File: src/rtl/dispatch_pkg.sv
// Shared types and the combinational decode for the dispatch decoder.
package dispatch_pkg;

    typedef enum logic [3:0] {
        OP_R     = 4'd1,
        OP_I     = 4'd2,
        OP_S     = 4'd3,
        OP_B     = 4'd4,
        OP_LUI   = 4'd5,
        OP_JAL   = 4'd6,
        OP_AUIPC = 4'd7,
        OP_JALR  = 4'd8,
        OP_LOAD  = 4'd9
    } opcode_e;

    typedef enum logic [1:0] {
        ST_ALU    = 2'd0,
        ST_BRANCH = 2'd1,
        ST_LSU    = 2'd2,
        ST_UPPER  = 2'd3
    } station_e;

    localparam logic [2:0] IMM_I    = 3'b000;
    localparam logic [2:0] IMM_S    = 3'b001;
    localparam logic [2:0] IMM_B    = 3'b010;
    localparam logic [2:0] IMM_U    = 3'b011;
    localparam logic [2:0] IMM_J    = 3'b100;
    localparam logic [2:0] IMM_NONE = 3'b111;

    localparam logic [1:0] ALU_INT    = 2'b00;
    localparam logic [1:0] ALU_BRANCH = 2'b01;
    localparam logic [1:0] ALU_ADDR   = 2'b10;
    localparam logic [1:0] ALU_NONE   = 2'b11;

    typedef struct packed {
        logic [2:0] imm_src;
        logic [1:0] alu_op;
        station_e   station;
        logic       mem_write;
        logic       is_load;
        logic       branch;
        logic       is_jal;
        logic       is_jalr;
        logic       is_lui;
        logic       is_auipc;
        logic       use_imm;
        logic       reg_write;
        logic       station_request;
        logic       rob_write;
    } bundle_t;

    function automatic logic is_legal(input logic [3:0] opcode);
        return (opcode >= 4'd1) && (opcode <= 4'd9);
    endfunction

    // Start from the common defaults and override per opcode; illegal opcodes yield all zeros.
    function automatic bundle_t decode(input logic [3:0] opcode, input logic [4:0] dest_reg);
        bundle_t b;
        b                 = '0;
        b.imm_src         = IMM_NONE;
        b.alu_op          = ALU_INT;
        b.station         = ST_ALU;
        b.use_imm         = 1'b1;
        b.reg_write       = (dest_reg != 5'd0);
        b.station_request = 1'b1;
        b.rob_write       = 1'b1;
        case (opcode)
            OP_R: begin
                b.imm_src = IMM_NONE;
                b.use_imm = 1'b0;
            end
            OP_I: b.imm_src = IMM_I;
            OP_S: begin
                b.station   = ST_LSU;
                b.imm_src   = IMM_S;
                b.alu_op    = ALU_ADDR;
                b.mem_write = 1'b1;
                b.reg_write = 1'b0;
            end
            OP_B: begin
                b.station   = ST_BRANCH;
                b.imm_src   = IMM_B;
                b.alu_op    = ALU_BRANCH;
                b.branch    = 1'b1;
                b.use_imm   = 1'b0;
                b.reg_write = 1'b0;
            end
            OP_LUI: begin
                b.station = ST_UPPER;
                b.imm_src = IMM_U;
                b.is_lui  = 1'b1;
            end
            // JAL resolves without a reservation station, so it carries no station credit.
            OP_JAL: begin
                b.station         = ST_BRANCH;
                b.imm_src         = IMM_J;
                b.alu_op          = ALU_NONE;
                b.is_jal          = 1'b1;
                b.station_request = 1'b0;
            end
            OP_AUIPC: begin
                b.station  = ST_UPPER;
                b.imm_src  = IMM_U;
                b.is_auipc = 1'b1;
            end
            OP_JALR: begin
                b.station = ST_BRANCH;
                b.imm_src = IMM_I;
                b.alu_op  = ALU_BRANCH;
                b.is_jalr = 1'b1;
            end
            OP_LOAD: begin
                b.station = ST_LSU;
                b.imm_src = IMM_I;
                b.alu_op  = ALU_ADDR;
                b.is_load = 1'b1;
            end
            default: b = '0;
        endcase
        return b;
    endfunction

endpackage

File: src/rtl/dispatch_decoder_if.sv
// Upstream instruction handshake and downstream decoded-bundle handshake.
interface dispatch_decoder_if #(
    parameter int NUM_STATIONS = 4
);
    localparam int SW = $clog2(NUM_STATIONS);

    logic          in_valid;
    logic          in_ready;
    logic [3:0]    opcode;
    logic [4:0]    dest_reg;
    logic          out_valid;
    logic          out_ready;
    logic [2:0]    imm_src;
    logic [1:0]    alu_op;
    logic [SW-1:0] rs_station;
    logic          mem_write;
    logic          is_load;
    logic          branch;
    logic          is_jal;
    logic          is_jalr;
    logic          is_lui;
    logic          is_auipc;
    logic          use_imm;
    logic          reg_write;
    logic          station_request;
    logic          rob_write;

    modport master (
        output in_valid, opcode, dest_reg, out_ready,
        input  in_ready, out_valid, imm_src, alu_op, rs_station, mem_write, is_load,
               branch, is_jal, is_jalr, is_lui, is_auipc, use_imm, reg_write,
               station_request, rob_write
    );

    modport slave (
        input  in_valid, opcode, dest_reg, out_ready,
        output in_ready, out_valid, imm_src, alu_op, rs_station, mem_write, is_load,
               branch, is_jal, is_jalr, is_lui, is_auipc, use_imm, reg_write,
               station_request, rob_write
    );
endinterface

File: src/rtl/dispatch_decoder_credit_counter.sv
// Free-entry counter for one downstream resource; starts full, restore refills it.
module credit_counter #(
    parameter int DEPTH = 8
) (
    input  logic                       clk,
    input  logic                       reset_n,
    input  logic                       consume,
    input  logic                       free,
    input  logic                       restore,
    output logic [$clog2(DEPTH+1)-1:0] count,
    output logic                       empty
);
    localparam int CW = $clog2(DEPTH + 1);
    localparam logic [CW-1:0] FULL = CW'(DEPTH);

    logic [CW-1:0] count_reg;

    // Consume and free in the same cycle cancel; a free while already full is dropped.
    always_ff @(posedge clk or negedge reset_n) begin
        if (!reset_n) begin
            count_reg <= FULL;
        end else if (restore) begin
            count_reg <= FULL;
        end else if (consume && !free) begin
            count_reg <= count_reg - CW'(1);
        end else if (!consume && free && (count_reg != FULL)) begin
            count_reg <= count_reg + CW'(1);
        end
    end

    assign count = count_reg;
    assign empty = (count_reg == '0);

    // A returned credit with nothing outstanding means upstream accounting is broken.
    assert property (@(posedge clk) disable iff (!reset_n)
        !(free && !restore && (count_reg == FULL)));

endmodule

File: src/rtl/dispatch_decoder.sv
// Registered, credit-aware decode stage between predecode and rename/ROB allocation.
module dispatch_decoder
    import dispatch_pkg::*;
#(
    parameter int NUM_STATIONS  = 4,
    parameter int STATION_DEPTH = 8,
    parameter int ROB_DEPTH     = 16
) (
    input  logic                    clk,
    input  logic                    reset_n,
    dispatch_decoder_if.slave       bus,
    input  logic [NUM_STATIONS-1:0] station_free,
    input  logic                    rob_free,
    input  logic                    flush,
    output logic                    illegal,
    output logic [NUM_STATIONS-1:0] station_full,
    output logic                    rob_full
);
    localparam int SW  = $clog2(NUM_STATIONS);
    localparam int SCW = $clog2(STATION_DEPTH + 1);
    localparam int RCW = $clog2(ROB_DEPTH + 1);

    bundle_t        dec;
    logic           dec_legal;
    bundle_t        out_reg;
    logic           out_valid_reg;
    logic           illegal_reg;
    logic [SCW-1:0] station_count [NUM_STATIONS];
    logic [RCW-1:0] rob_count;
    logic           station_ok;
    logic           rob_ok;
    logic           ready;
    logic           accept;

    assign dec       = decode(bus.opcode, bus.dest_reg);
    assign dec_legal = is_legal(bus.opcode);

    // Ready depends only on the opcode, the output stage and the credits, never on in_valid.
    always_comb begin
        station_ok = 1'b1;
        rob_ok     = 1'b1;
        if (dec.station_request) begin
            station_ok = (station_count[dec.station] != '0);
        end
        if (dec_legal) begin
            rob_ok = (rob_count != '0);
        end
        ready = (!out_valid_reg || bus.out_ready) && !flush && station_ok && rob_ok;
    end

    assign accept       = bus.in_valid && ready;
    assign bus.in_ready = ready;

    // Output stage: load on a legal accept, drop on pop or flush, hold while stalled.
    always_ff @(posedge clk or negedge reset_n) begin
        if (!reset_n) begin
            out_reg       <= '0;
            out_valid_reg <= 1'b0;
            illegal_reg   <= 1'b0;
        end else begin
            illegal_reg <= accept && !dec_legal;
            if (flush) begin
                out_valid_reg <= 1'b0;
            end else if (accept && dec_legal) begin
                out_valid_reg <= 1'b1;
                out_reg       <= dec;
            end else if (bus.out_ready) begin
                out_valid_reg <= 1'b0;
            end
        end
    end

    generate
        for (genvar gi = 0; gi < NUM_STATIONS; gi++) begin : g_station
            credit_counter #(
                .DEPTH (STATION_DEPTH)
            ) u_credit (
                .clk     (clk),
                .reset_n (reset_n),
                .consume (accept && dec.station_request && (32'(dec.station) == gi)),
                .free    (station_free[gi]),
                .restore (flush),
                .count   (station_count[gi]),
                .empty   (station_full[gi])
            );
        end
    endgenerate

    credit_counter #(
        .DEPTH (ROB_DEPTH)
    ) u_rob_credit (
        .clk     (clk),
        .reset_n (reset_n),
        .consume (accept && dec_legal),
        .free    (rob_free),
        .restore (flush),
        .count   (rob_count),
        .empty   (rob_full)
    );

    assign illegal             = illegal_reg;
    assign bus.out_valid       = out_valid_reg;
    assign bus.imm_src         = out_reg.imm_src;
    assign bus.alu_op          = out_reg.alu_op;
    assign bus.rs_station      = SW'(out_reg.station);
    assign bus.mem_write       = out_reg.mem_write;
    assign bus.is_load         = out_reg.is_load;
    assign bus.branch          = out_reg.branch;
    assign bus.is_jal          = out_reg.is_jal;
    assign bus.is_jalr         = out_reg.is_jalr;
    assign bus.is_lui          = out_reg.is_lui;
    assign bus.is_auipc        = out_reg.is_auipc;
    assign bus.use_imm         = out_reg.use_imm;
    assign bus.reg_write       = out_reg.reg_write;
    assign bus.station_request = out_reg.station_request;
    assign bus.rob_write       = out_reg.rob_write;

endmodule

File: src/flat_wrapper.sv
// flat-port wrapper written by rule: the top's interface ports become plain ports
module dispatch_decoder_flat import dispatch_pkg::*;
#(
    parameter int NUM_STATIONS  = 4,
    parameter int STATION_DEPTH = 8,
    parameter int ROB_DEPTH     = 16
)
  (clk, reset_n, station_free, rob_free, flush, illegal, station_full, rob_full, bus_in_valid, bus_opcode, bus_dest_reg, bus_out_ready, bus_in_ready, bus_out_valid, bus_imm_src, bus_alu_op, bus_rs_station, bus_mem_write, bus_is_load, bus_branch, bus_is_jal, bus_is_jalr, bus_is_lui, bus_is_auipc, bus_use_imm, bus_reg_write, bus_station_request, bus_rob_write);
  dispatch_decoder_if #(.NUM_STATIONS(NUM_STATIONS)) bus_i ();
  input  logic clk;
  input  logic reset_n;
  input  logic [NUM_STATIONS-1:0] station_free;
  input  logic rob_free;
  input  logic flush;
  output logic illegal;
  output logic [NUM_STATIONS-1:0] station_full;
  output logic rob_full;
  input wire logic [$bits(bus_i.in_valid)-1:0] bus_in_valid;
  input wire logic [$bits(bus_i.opcode)-1:0] bus_opcode;
  input wire logic [$bits(bus_i.dest_reg)-1:0] bus_dest_reg;
  input wire logic [$bits(bus_i.out_ready)-1:0] bus_out_ready;
  output wire logic [$bits(bus_i.in_ready)-1:0] bus_in_ready;
  output wire logic [$bits(bus_i.out_valid)-1:0] bus_out_valid;
  output wire logic [$bits(bus_i.imm_src)-1:0] bus_imm_src;
  output wire logic [$bits(bus_i.alu_op)-1:0] bus_alu_op;
  output wire logic [$bits(bus_i.rs_station)-1:0] bus_rs_station;
  output wire logic [$bits(bus_i.mem_write)-1:0] bus_mem_write;
  output wire logic [$bits(bus_i.is_load)-1:0] bus_is_load;
  output wire logic [$bits(bus_i.branch)-1:0] bus_branch;
  output wire logic [$bits(bus_i.is_jal)-1:0] bus_is_jal;
  output wire logic [$bits(bus_i.is_jalr)-1:0] bus_is_jalr;
  output wire logic [$bits(bus_i.is_lui)-1:0] bus_is_lui;
  output wire logic [$bits(bus_i.is_auipc)-1:0] bus_is_auipc;
  output wire logic [$bits(bus_i.use_imm)-1:0] bus_use_imm;
  output wire logic [$bits(bus_i.reg_write)-1:0] bus_reg_write;
  output wire logic [$bits(bus_i.station_request)-1:0] bus_station_request;
  output wire logic [$bits(bus_i.rob_write)-1:0] bus_rob_write;
  assign bus_i.in_valid = bus_in_valid;
  assign bus_i.opcode = bus_opcode;
  assign bus_i.dest_reg = bus_dest_reg;
  assign bus_i.out_ready = bus_out_ready;
  assign bus_in_ready = bus_i.in_ready;
  assign bus_out_valid = bus_i.out_valid;
  assign bus_imm_src = bus_i.imm_src;
  assign bus_alu_op = bus_i.alu_op;
  assign bus_rs_station = bus_i.rs_station;
  assign bus_mem_write = bus_i.mem_write;
  assign bus_is_load = bus_i.is_load;
  assign bus_branch = bus_i.branch;
  assign bus_is_jal = bus_i.is_jal;
  assign bus_is_jalr = bus_i.is_jalr;
  assign bus_is_lui = bus_i.is_lui;
  assign bus_is_auipc = bus_i.is_auipc;
  assign bus_use_imm = bus_i.use_imm;
  assign bus_reg_write = bus_i.reg_write;
  assign bus_station_request = bus_i.station_request;
  assign bus_rob_write = bus_i.rob_write;
  dispatch_decoder #(.NUM_STATIONS(NUM_STATIONS), .STATION_DEPTH(STATION_DEPTH), .ROB_DEPTH(ROB_DEPTH)) u_core (.clk(clk), .reset_n(reset_n), .bus(bus_i), .station_free(station_free), .rob_free(rob_free), .flush(flush), .illegal(illegal), .station_full(station_full), .rob_full(rob_full));
endmodule
File: config.mk
export PLATFORM = asap7
export DESIGN_NAME = dispatch_decoder_flat
export DESIGN_NICKNAME = d
export VERILOG_FILES = /design/src/rtl/dispatch_pkg.sv /design/src/rtl/dispatch_decoder_if.sv /design/src/rtl/dispatch_decoder_credit_counter.sv /design/src/rtl/dispatch_decoder.sv /design/src/flat_wrapper.sv
export SDC_FILE = /design/constraint.sdc
export NUM_CORES = 1
export LEC_CHECK = 0
export BUFFER_PORTS_ARGS = -buffer_cell BUFx2_ASAP7_75t_R
export CORE_ASPECT_RATIO = 0.75
export CORE_MARGIN = 1.2
export CORE_UTILIZATION = 56
export CORNER = TC
export CTS_CLUSTER_DIAMETER = 20
export DETAILED_ROUTE_END_ITERATION = 7
export HOLD_SLACK_MARGIN = 5.0
export PLACE_DENSITY_LB_ADDON = 0.15
export SYNTH_ARGS = -nofsm -noshare
export SYNTH_HDL_FRONTEND = slang
export SYNTH_SLANG_ARGS = --single-unit
File: constraint.sdc
# times in ps, capacitances in fF
create_clock -name clk -period 1170 [get_ports clk]
set_input_delay 234 -clock clk [delete_from_list [all_inputs] [get_ports clk]]
set_output_delay 234 -clock clk [all_outputs]
set_load 2 [all_outputs]
# --- Word-level counts from Yosys, hierarchy flattened ---
# Cells that the tools add are included.
classes:
  n_addsub: 10
  multipliers: 0
  n_div: 0
  n_lt_le_gt_ge: 3
  n_eq_ne: 17
  shifts: 0
  mux: 37
  bitwise_logic: 2
  n_reduce_logical: 65
op_table:
  columns: ["op", "n"]
  rows:
  - ["$mux 4", 14]
  - ["$logic_and 1x1->1", 27]
  - ["$reduce_bool 3->1", 6]
  - ["$add 4x1->4 const B", 4]
  - ["$eq 4x3->1 const B", 4]
  - ["$logic_not 4->1", 4]
  - ["$mux 1", 16]
  - ["$ne 4x4->1 const B", 4]
  - ["$sub 4x1->4 const B", 4]
  - ["$mux 5", 3]
  - ["$pmux 3 s5", 1]
  - ["$reduce_or 7->1", 2]
  - ["$logic_not 1->1", 13]
  - ["$pmux 2 s3", 2]
  - ["$reduce_bool 5->1", 2]
  - ["$reduce_or 9->1", 1]
  - ["$bmux 4 s2", 1]
  - ["$eq 4x2->1 const B", 2]
  - ["$eq 4x4->1 const B", 2]
  - ["$reduce_or 8->1", 1]
  - ["$reduce_or 2->1", 3]
  - ["$add 5x1->5 const B", 1]
  - ["$logic_not 5->1", 1]
  - ["$ne 5x5->1 const B", 1]
  - ["14 further kinds", 15]
word_totals:
  ff_bits: 41
  latch_bits: 0
  ram_bits: 0
  mem_bits_ro: 0
  input_bits: 19
  out_inout_bits: 26
  elab_cells: 155
  mem_count: 0

# --- Logic depth before layout (Yosys ltp) ---
# Gate-level depths: netlist of the first run.
logic_depth:
  word_depth: 20
  ltp_mapped: 14
  mapped_depth_nobuf: 13

# --- Hierarchy ---
# From an unflattened synthesis of the first run, not the netlist that was laid out.
hier_totals:
  hier_cells: 343
  area_unflattened_um2: 44.104
modules_own_cells:
  columns: ["module", "n_inst", "cells_per_inst", "area_per_inst_um2", "seq_area_each_um2"]
  rows:
  - ["dispatch_decoder", 1, 155, 20.266, 7.582]
  - ["credit_counter at u_core.g_station[0].u_credit ...", 4, 36, 4.534, 1.516]
  - ["credit_counter at u_core.u_rob_credit", 1, 44, 5.701, 1.895]

# --- Least setup slack after synthesis of the first run ---
# Ideal clock, no wire load.
synth_path:
  kind: "in2out"
  start: "input bus_opcode[2]"
  end: "output bus_in_ready"
  arrival_time_ps: 444.3
  required_ps: 936.0
  slack_ps: 491.7
  stages: 7
  path_buffers: 2
  cell_sequence: "BUFx3 > OR2x2 > OA21x2 > AO21x1 > NAND2x1 > BUFx2 > AND2x2"
synth_via:
  elab_chain_cells: 11
  elab_cells_between_ends: 27
  cone_classes: "2 x order compare; 9 x eq/ne; 7 x mux; 1 x bitwise; 8 x reduce/logical"
synth_rtl:
  columns: ["element", "line", "source"]
  rows:
  - ["start: declaration", "flat_wrapper.sv:19", "input wire logic [$bits(bus_i.opcode)-1:0] bus_opcode;"]
  - ["$eq 4x4->1 (tied with other cells)", "dispatch_pkg.sv:67", "case (opcode)"]
  - ["$reduce_or 3->1 (no source line) or $reduce_or 2->1 (tied branches)", null, null]
  - ["$pmux 2 s3", "dispatch_pkg.sv:67", null]
  - ["$not 2->3 (implied by the code)", "dispatch_decoder.sv:43", "station_ok = (station_count[dec.station] != '0);"]
  - ["$bmux 4 s2", "dispatch_decoder.sv:43", null]
  - ["$mux 4 (implied by the code) (2 in series)", "dispatch_decoder.sv:43", null]
  - ["$reduce_bool 4->1", "dispatch_decoder.sv:43", null]
  - ["$mux 1", "dispatch_decoder.sv:42", "if (dec.station_request) begin"]
  - ["$logic_and 1x1->1", "dispatch_decoder.sv:48", "ready = (!out_valid_reg || bus.out_ready) && !flush && station_ok && rob_ok;"]
  - ["$logic_and 1x1->1 (*)", "dispatch_decoder.sv:48", null]
  - ["end: declaration", "flat_wrapper.sv:22", "output wire logic [$bits(bus_i.in_ready)-1:0] bus_in_ready;"]
# Every way passes the cells marked *; elsewhere a longest branch is shown, timed or not. The select of a mux whose other input is x is not followed.

# --- Worst setup path in the final report of the first run ---
layout_path:
  start: "input bus_opcode[1]"
  end: "output bus_in_ready"
# The elaborated chain is that of the path after synthesis.

==> flow_summary.json, run 1 <==
{
  "status": "finished clean",
  "path_cells": "BUFx2, XNOR2x2, OR4x1, AND4x1, NAND2x1, AND2x2, BUFx2",
  "cellLeakagePower_nw": 36.3,
  "routed-wl-m4_um": 84,
  "dr.pass1.iters": 4,
  "critPathMaxStageDelay_ps": 68,
  "crit_slowest_cell": "NAND2x1",
  "clk_latency_ps": 55,
  "yosysMostFrequentCell": "INVx1",
  "setup_violations": 0,
  "cts_root_buf": "BUFx2",
  "timing.final.crit_share_pct": 63.8,
  "drt_iter0_markers": 84,
  "grt_usage_pct": 8.38,
  "crit_required_ps": 936,
  "nets": 427,
  "min_period_ps": 746,
  "rows": 27,
  "ir_drop_mv": 0.791,
  "ys_ff_latch": 41,
  "tightest_slew_ps": 188,
  "startpoint_type": "input pin",
  "rsz0062_at_grt": "false",
  "antenna_left": 0,
  "path_clk_slew_ps": 35,
  "core_area_sq_um": 72.8,
  "die_w_um": 12.5,
  "fin_setup_tns_ps": 0,
  "cts_buffers": 5,
  "max-clock-path-buffers": 2,
  "place_congestion": 0.551,
  "synth_area_leader_cell": "DFFASRHQNx1",
  "crit_top_cell": "BUFx2",
  "crit_start": "bus_opcode[1]",
  "drt_wl_total_um": 834,
  "portBuffers": 44,
  "ys_seq_area_share_pct": 36.5,
  "min_from": "u_core.bus.branch",
  "critical_path_buf_inv_count": 2,
  "maxCapViolCount": 0,
  "ctsResizeCount": 0,
  "antenna_cells": 0,
  "vias_per_cell": 7.22,
  "cp.arrival_ps": 512,
  "synth_cells": 327,
  "avgRoutedWirePerCell_um": 1.83,
  "wl_m2_um": 312,
  "hp-class": "reg2reg",
  "dp_worst_setup_slack_ps": 426,
  "r2r-start": "u_core.g_station[0].u_credit.count[2]",
  "synth_area_sq_um": 42.6,
  "netlist.area_leader.share_pct": 36.5,
  "remaining_drc_errors": 0,
  "grt_max_degree": 42,
  "synth_common_cells": "INVx1, DFFASRHQNx1, AND3x1, AO21x1, OR3x1",
  "postCtsSetupBuffers": 0,
  "area_growth_pct": 14.2,
  "path_delay_family": "simple AND/OR/NAND/NOR gates",
  "ys_async_sr_fraction_pct": 100,
  "initial_core_util_pct": 58.5,
  "synth_area_per_cell_sq_um": 0.130,
  "ys.flop_type": "DFFASRHQNx1",
  "slew_viol_final": 0,
  "final_cell_count_no_fill": 456,
  "dp_cells": 448,
  "grt_overflow": 0,
  "power_density_nw_per_um2": 2410,
  "grt_pass1_wl_um": 1370,
  "htreeDepth": 2,
  "hold_viol": 0,
  "path_class": "in2out",
  "ys_top_cells_by_area": "DFFASRHQNx1, INVx1, AND3x1",
  "clkSinkCount": 41,
  "die_h_um": 9.96,
  "slew_headroom_pct": 41.1,
  "timing.final.ws_setup_ps": 424,
  "cp-end-kind": "output pin",
  "wl_m3_um": 406,
  "ctsHoldBuffers": 0,
  "dp_hpwl_um": 633,
  "pin_count": 45,
  "cts_tree": "done",
  "synth_warnings": 1,
  "largest_reg_flops": 16,
  "vias": 3291,
  "finClkSkew_ps": 6.75,
  "die-area_sq_um": 124,
  "max_freq_ghz": 1.34,
  "drive_gt1_share_pct": 25.1,
  "yosysUniqueCellTypes": 37,
  "crit_path_max_fanout": 18,
  "grt_pass1_vias": 2970
}
==> layout by cell type, fill, tap and decap left out, drive strengths merged, types with 4 or more instances in the layout <==
master	count
INV	65
BUF	52
DFFASRHQN	41
TIEHI	41
AO21	23
AND3	22
OR3	20
AND4	16
OAI21	12
NAND2	12
OA21	11
OA211	10
AND2	9
OR4	8
AOI21	8
AND5	7
FA	7
AOI211	6
NOR2	5
NOR3	5
AOI221	5
OR2	4
==> metal layers <==
layer | share of wire (%) | vias up | global-route usage (%)
M1 | - | 1234 | -
M2 | 37 | 1825 | 20.0
M3 | 49 | 194 | 16.2
M4 | 10 | 38 | 2.46
M5 | 3.7 | 0 | 2.21
M6 | 0 | 0 | 0
M7 | 0 | - | 0
==> final cells by class <==
class | count | area, sq um
fillers | 402 | 24.1
multi-input cells | 203 | 22.8
flip-flops and latches | 41 | 15.5
repair buffers | 44 | 3.21
inverters | 65 | 2.89
tie cells | 41 | 1.79
well taps | 54 | 1.57
clock buffers | 8 | 0.846
==> worst register-to-register path: stages (launching register included) <==
cell	delay [ps]
DFFASRHQNx1	85
AND4x2	50
OR3x1	19
AND4x1	41
AOI211x1	80
AND2x4	61
NAND2x2	28
INVx4	14
FAx1	40
FAx1	68
OA211x2	31
AO21x2	17
==> cells by family after synthesis <==
kind of cell               Yosys count  share of synthesized area, %
other                                1                         0.103
DFF                                 41                          36.5
and+or+nand+nor                    110                          25.2
AOI/OAI and AO/OA                   84                          24.3
adders and majority gates            8                          3.66
buffers and inverters               82                          9.88
xor gates and xnor gates             1                         0.376
==> path summary, 6_finish.rpt <==
kind / end / slack [ps] / cells past startpoint
max: bus_in_ready / 424 / 7
min: u_core.bus.branch / 54 / 1
max reg2reg: u_core.u_rob_credit.count[2] / 618 / 11
min reg2reg: u_core.bus.branch / 54 / 1
max in group asynchronous: u_core.g_station[1].u_credit.count[3] / 875 / 1
min in group asynchronous: u_core.bus.imm_src[0] / 207 / 1
==> per-stage QoR <==
step | instance area (sq um) | hold WS (ps) | utilization (%) | power [W]
after floorplan | 44.4 | 54.8 | - | 0.0000827
after global placement | 47.8 | 56.4 | 65.7 | 0.0000916
after detailed placement | 47.8 | 56.8 | 65.7 | 0.0000924
after CTS | 48.7 | 54.6 | 66.8 | 0.000117
after global routing | 48.7 | 56.0 | 66.8 | 0.000122
final | 48.7 | 54.2 | 66.8 | 0.000117
==> power by group <==
group	switching [W]	leakage [nW]	internal, W
clock network	0.0000136	1.02	0.0000123
registers	0.00000554	6.68	0.0000391
logic	0.0000268	28.6	0.0000198
total	0.0000459	36.3	0.0000713
No activity file was read; power rests on OpenSTA's default activity.
==> run 2: changes to the inputs <==
--- a/config.mk
+++ b/config.mk
@@ -5,10 +5,11 @@
 export SDC_FILE = /design/constraint.sdc
 export NUM_CORES = 1
 export LEC_CHECK = 0
+export ABC_AREA = 1
 export BUFFER_PORTS_ARGS = -buffer_cell BUFx2_ASAP7_75t_R
 export CORE_ASPECT_RATIO = 0.75
 export CORE_MARGIN = 1.2
-export CORE_UTILIZATION = 56
+export CORE_UTILIZATION = 53
 export CORNER = TC
 export CTS_CLUSTER_DIAMETER = 20
 export DETAILED_ROUTE_END_ITERATION = 7
==> constraint.sdc (replaced) <==
# times in ps, capacitances in fF
create_clock -name clk -period 618 [get_ports clk]
set_input_delay 123.6 -clock clk [delete_from_list [all_inputs] [get_ports clk]]
set_output_delay 123.6 -clock clk [all_outputs]
set_load 2 [all_outputs]
==> flow_summary.json, run 2 <==
{
  "status": "finished clean",
  "rsz0062_at_grt": "false",
  "pin_count": 45,
  "max_freq_ghz": 1.94,
  "cp-end-kind": "flip-flop",
  "ys.flop_type": "DFFASRHQNx1",
  "p_total_w": 0.000319,
  "slew_headroom_pct": 66.1,
  "final_common_cell": "INVx1",
  "min_period_ps": 517,
  "die_w_um": 13.1,
  "die-area_sq_um": 137,
  "antenna_left": 0,
  "htreeDepth": 2,
  "synth_cells": 349,
  "vias_per_cell": 6.28,
  "postCtsSetupBuffers": 0,
  "cts_buffers": 5,
  "maxCapViolCount": 0,
  "antenna_cells": 0,
  "remaining_drc_errors": 0,
  "synth_common_cells": "INVx1, DFFASRHQNx1, NOR2x1, NAND2x1, AOI21x1",
  "wl_m2_um": 346,
  "synth_area_sq_um": 45.5,
  "grt_max_degree": 24,
  "fillers": 467,
  "grt_pass1_vias": 2822,
  "initial_core_util_pct": 54.6,
  "grt_overflow": 0,
  "ys_async_sr_fraction_pct": 100,
  "crit_slowest_cell": "XNOR2x2",
  "crit_top_cell": "AOI21x1",
  "ys_seq_area_share_pct": 34.2,
  "drt_wl_total_um": 790,
  "critPathMaxStageDelay_ps": 44,
  "path_clk_slew_ps": 25,
  "avgRoutedWirePerCell_um": 1.61,
  "cts_tree": "done",
  "synth_area_leader_cell": "DFFASRHQNx1",
  "ys_top_cells_by_area": "DFFASRHQNx1, NOR2x1, NAND2x1",
  "crit_path_max_fanout": 7,
  "hold_viol": 0,
  "synth_warnings": 1,
  "routed-wl-m4_um": 63,
  "largest_reg_flops": 16,
  "clk_latency_ps": 56,
  "wl_m3_um": 351,
  "top_layer_used": "M5",
  "place_congestion": 0.605,
  "ir_drop_mv": 1.91,
  "cellLeakagePower_nw": 35.4,
  "layout_common_cells": "INVx1, BUFx2, DFFASRHQNx1, TIEHIx1, NOR2x1",
  "cp.arrival_ps": 567,
  "grt_pass1_wl_um": 1310,
  "layout.area.seq_sq_um": 15.5,
  "startpoint_type": "input pin",
  "drive_gt1_share_pct": 25.6,
  "yosysMostFrequentCell": "INVx1",
  "ctsHoldBuffers": 0,
  "nets": 458,
  "finClkSkew_ps": 3.37,
  "max-clock-path-buffers": 2,
  "synth_area_per_cell_sq_um": 0.130,
  "slew_viol_final": 0,
  "portBuffers": 44,
  "vias": 3084,
  "drt_iter0_markers": 70,
  "path_cells": "BUFx2, INVx3, NOR2x2, INVx2, AOI21x1, NOR2x2, NAND3x2, AOI21x1, NAND3x2, NOR2x1, NAND2x1, INVx1, FAx1, INVx1, FAx1, XNOR2x2, AOI21x1, OAI21x1, AO21x1",
  "rows": 29,
  "fin_setup_tns_ps": 0,
  "path_class": "in2reg",
  "r2r_slack_ps": 158,
  "setup_violations": 0,
  "multi_input_area_sq_um": 25.5,
  "die_h_um": 10.4,
  "core_area_sq_um": 83.3,
  "dp_hpwl_um": 653,
  "hp-class": "reg2reg",
  "power_density_nw_per_um2": 6100,
  "area_growth_pct": 14.9,
  "ctsResizeCount": 0,
  "timing.final.crit_share_pct": 83.6,
  "tightest_slew_ps": 109,
  "crit_required_ps": 669,
  "netlist.area_leader.share_pct": 34.2,
  "grt_usage_pct": 7.23,
  "clkSinkCount": 41,
  "yosysUniqueCellTypes": 34,
  "dr.pass1.iters": 4,
  "cts_root_buf": "BUFx4",
  "ys_ff_latch": 41
}
[run 2: cell count changes after synthesis, sizes merged, moves of 13 or more]
| cell | previous run | this run |
|---|---|---|
| NAND3 | 0 | 14 |
| NAND2 | 12 | 44 |
| AOI21 | 8 | 23 |
| AND3 | 22 | 8 |
| OR3 | 20 | 3 |
| AND4 | 16 | 3 |
| NOR2 | 5 | 42 |
[run 2: final timing paths]
path | from | end | cells past startpoint
min in group asynchronous | reset_n | u_core.bus.imm_src[0] | 1
setup reg to reg | u_core.u_rob_credit.count[2] | u_core.g_station[2].u_credit.count[3] | 15
setup / recovery | bus_opcode[2] | u_core.g_station[2].u_credit.count[3] | 19
hold reg to reg | u_core.bus.imm_src[1] | u_core.bus.imm_src[1] | 1
hold / removal | u_core.bus.imm_src[1] | u_core.bus.imm_src[1] | 1
max in group asynchronous | reset_n | u_core.g_station[0].u_credit.count[3] | 2
[run 2: kinds of logic after synthesis]
kind of cell	synth area share (%)
AOI/OAI and AO/OA	18.6
xor gates and xnor gates	2.82
adders and majority gates	3.14
buffers and inverters	9.68
DFF	34.2
other	0.0961
and+or+nand+nor	31.5
[run 2: power breakdown]
group / switching (W) / internal (W) / total, W / leakage, nW
Sequential: 0.0000199 / 0.0000945 / 0.000114 / 6.81
Clock: 0.0000255 / 0.0000223 / 0.0000478 / 0.981
Combinational: 0.0000902 / 0.0000668 / 0.000157 / 27.6
[run 2: critical path: cells and delay by family]
kind | cells | cell delay, ps
and+or+nand+nor | 6 | 150
xor gates and xnor gates | 1 | 44
adders and majority gates | 2 | 53
AOI/OAI and AO/OA | 5 | 99
buffers and inverters | 5 | 93
[run 2: layout make-up]
type	instances	area share, %
Multi-Input combinational cell	222	48.8
Sequential cell	41	29.7
Timing Repair Buffer	48	6.80
Inverter	73	6.41
Tie cell	41	3.43
Tap cell	58	3.23
Clock buffer	7	1.45
Clock inverter	1	0.139
[run 2: per-stage QoR]
step / utilization, % / std cells / hold WS (ps) / setup WS [ps] / area [sq um]
after CTS: 62.8 / 491 / 57.5 / 102 / 52.3
after detailed placement: 61.8 / 483 / 57.7 / 42.5 / 51.5
after floorplan: - / 389 / 56.1 / 86.5 / 47.3
after global routing: 62.8 / 491 / 58.6 / 82.7 / 52.3
final: 62.8 / 491 / 57.4 / 101 / 52.3
after global placement: 61.8 / 483 / 57.4 / 53.0 / 51.5
[run 2: per-layer routing]
metal / GRT usage (%) / vias up
M1: - / 1195
M5: 2.16 / 0
M4: 2.17 / 31
M7: 0 / -
M2: 18.7 / 1705
M6: 0 / 0
M3: 12.6 / 153
==> run 3: changes to the inputs <==
--- a/config.mk
+++ b/config.mk
@@ -9,7 +9,7 @@
 export BUFFER_PORTS_ARGS = -buffer_cell BUFx2_ASAP7_75t_R
 export CORE_ASPECT_RATIO = 0.75
 export CORE_MARGIN = 1.2
-export CORE_UTILIZATION = 53
+export CORE_UTILIZATION = 56
 export CORNER = TC
 export CTS_CLUSTER_DIAMETER = 20
 export DETAILED_ROUTE_END_ITERATION = 7
==> constraint.sdc (replaced) <==
# times in ps, capacitances in fF
create_clock -name clk -period 476 [get_ports clk]
set_input_delay 95.2 -clock clk [delete_from_list [all_inputs] [get_ports clk]]
set_output_delay 95.2 -clock clk [all_outputs]
set_load 2 [all_outputs]
==> flow_summary.json, run 3 (synthesis results as in run 2) <==
{
  "path_clk_slew_ps": 38,
  "largest_reg_flops": 16,
  "p_total_w": 0.000413,
  "vias_per_cell": 6.14,
  "max-clock-path-buffers": 2,
  "final_common_cell": "INVx1",
  "p_sw_w": 0.000178,
  "critical_path_buf_inv_count": 4,
  "timing.final.crit_share_pct": 93.0,
  "antenna_left": 0,
  "grt_usage_pct": 8.26,
  "p_int_w": 0.000235,
  "drt_wl_total_um": 820,
  "dp_cells": 514,
  "switching_share_pct": 43.2,
  "grt_overflow": 0,
  "max_freq_ghz": 2.26,
  "slew_viol_final": 0,
  "grt_pass1_wl_um": 1400,
  "crit_slowest_cell": "XNOR2x2",
  "die_h_um": 10.2,
  "cp.arrival_ps": 493,
  "finClkSkew_ps": 5.06,
  "critPathMaxStageDelay_ps": 45,
  "path_delay_family": "simple AND/OR/NAND/NOR gates",
  "fillers": 403,
  "drive_gt1_share_pct": 31.0,
  "min_from": "u_core.bus.branch",
  "layout.area.seq_sq_um": 15.5,
  "min_period_ps": 443,
  "cts_tree": "done",
  "ctsHoldBuffers": 0,
  "initial_core_util_pct": 58.4,
  "cp-end-kind": "flip-flop",
  "fin_setup_tns_ps": 0,
  "ir_drop_mv": 2.71,
  "timing.final.ws_setup_ps": 33.4,
  "die-area_sq_um": 131,
  "wl_m2_um": 323,
  "cts_buffers": 5,
  "avgRoutedWirePerCell_um": 1.57,
  "postCtsSetupBuffers": 0,
  "whs_ps": 55.5,
  "crit_required_ps": 526,
  "clkSinkCount": 41,
  "multi_input_area_sq_um": 25.5,
  "pin_count": 45,
  "dp_hpwl_um": 683,
  "final_cell_count_no_fill": 521,
  "vias": 3200,
  "wl_m3_um": 384,
  "r2r-start": "u_core.g_station[3].u_credit.count[2]",
  "power_density_nw_per_um2": 7490,
  "rsz0062_at_grt": "false",
  "crit_start": "bus_opcode[3]",
  "cellLeakagePower_nw": 40.5,
  "die_w_um": 12.8,
  "tightest_slew_ps": 195,
  "p_comb_share_pct": 51.3,
  "startpoint_type": "input pin",
  "path_class": "in2reg",
  "core_area_sq_um": 78.0,
  "routed-wl-m4_um": 84,
  "layout_common_cells": "INVx1, BUFx2, DFFASRHQNx1, TIEHIx1, NOR2x1",
  "sequentialPowerShare_pct": 36.0,
  "place_congestion": 0.601,
  "grt_pass1_vias": 3034,
  "antenna_cells": 0,
  "status": "finished clean",
  "remaining_drc_errors": 0,
  "maxCapViolCount": 0,
  "hold_viol": 0,
  "clk_latency_ps": 54,
  "dp_worst_setup_slack_ps": -23.1,
  "rows": 28,
  "clkPwrFrac_pct": 12.7,
  "ctsResizeCount": 0,
  "dr.pass1.iters": 3,
  "htreeDepth": 2,
  "drt_iter0_markers": 54,
  "crit_path_max_fanout": 5,
  "grt_max_degree": 42,
  "path_cells": "BUFx2, INVx2, NAND2x1, NOR2x1, NOR2x2, OAI21x1, NOR2x1, NAND2x1, NAND3x2, NOR2x1, NAND2x1, INVx2, FAx1, INVx1, FAx1, XNOR2x2, AOI21x1, OAI21x1, AO21x1",
  "area_growth_pct": 21.1,
  "cts_root_buf": "BUFx2",
  "portBuffers": 44,
  "hp-class": "reg2reg",
  "slew_headroom_pct": 38.9,
  "setup_violations": 0,
  "nets": 491
}
[run 3: cell count changes in the layout (fill, tap and decap cells not counted), sizes merged]
cell  change
INV       -1
BUF      +33
[run 3: final cells by class]
type | count | area share, %
Multi-Input combinational cell | 222 | 46.3
Clock buffer | 7 | 1.11
Sequential cell | 41 | 28.2
Inverter | 73 | 6.11
Timing Repair Buffer | 81 | 12.0
Tie cell | 41 | 3.26
Tap cell | 56 | 2.96
[run 3: layer usage]
metal / vias up / GRT usage [%] / part of all wire, %
M4: 29 / 2.30 / 10
M6: 0 / 0 / 0
M5: 0 / 2.19 / 3.3
M7: - / 0 / 0
M3: 194 / 16.2 / 47
M1: 1262 / - / -
M2: 1715 / 19.4 / 39
[run 3: metrics by stage]
step                      instance area [sq um]  util, %
after floorplan                            47.4        -
after global placement                     54.5     69.9
after detailed placement                   54.5     69.9
after CTS                                  55.1     70.6
after global routing                       55.1     70.6
final                                      55.1     70.6
[run 3: power groups by stage]
stage / logic, W / clock network [W] / registers, W
global placement: 0.000209 / 0 / 0.000151
global route: 0.000223 / 0.0000554 / 0.000151
CTS: 0.000213 / 0.0000529 / 0.000148
finish: 0.000212 / 0.0000524 / 0.000148
detailed placement: 0.000212 / 0 / 0.000152
floorplan: 0.000174 / 0 / 0.000148
[run 3: final timing paths]
kind                                                         end  slack, ps  cells after the start
setup / recovery           u_core.g_station[2].u_credit.count[3]         33                     19
hold / removal                                 u_core.bus.branch         55                      1
setup reg to reg                    u_core.u_rob_credit.count[4]         51                     16
hold reg to reg                                u_core.bus.branch         55                      1
max in group asynchronous  u_core.g_station[2].u_credit.count[3]        317                      1
min in group asynchronous                     u_core.bus.use_imm         71                      1
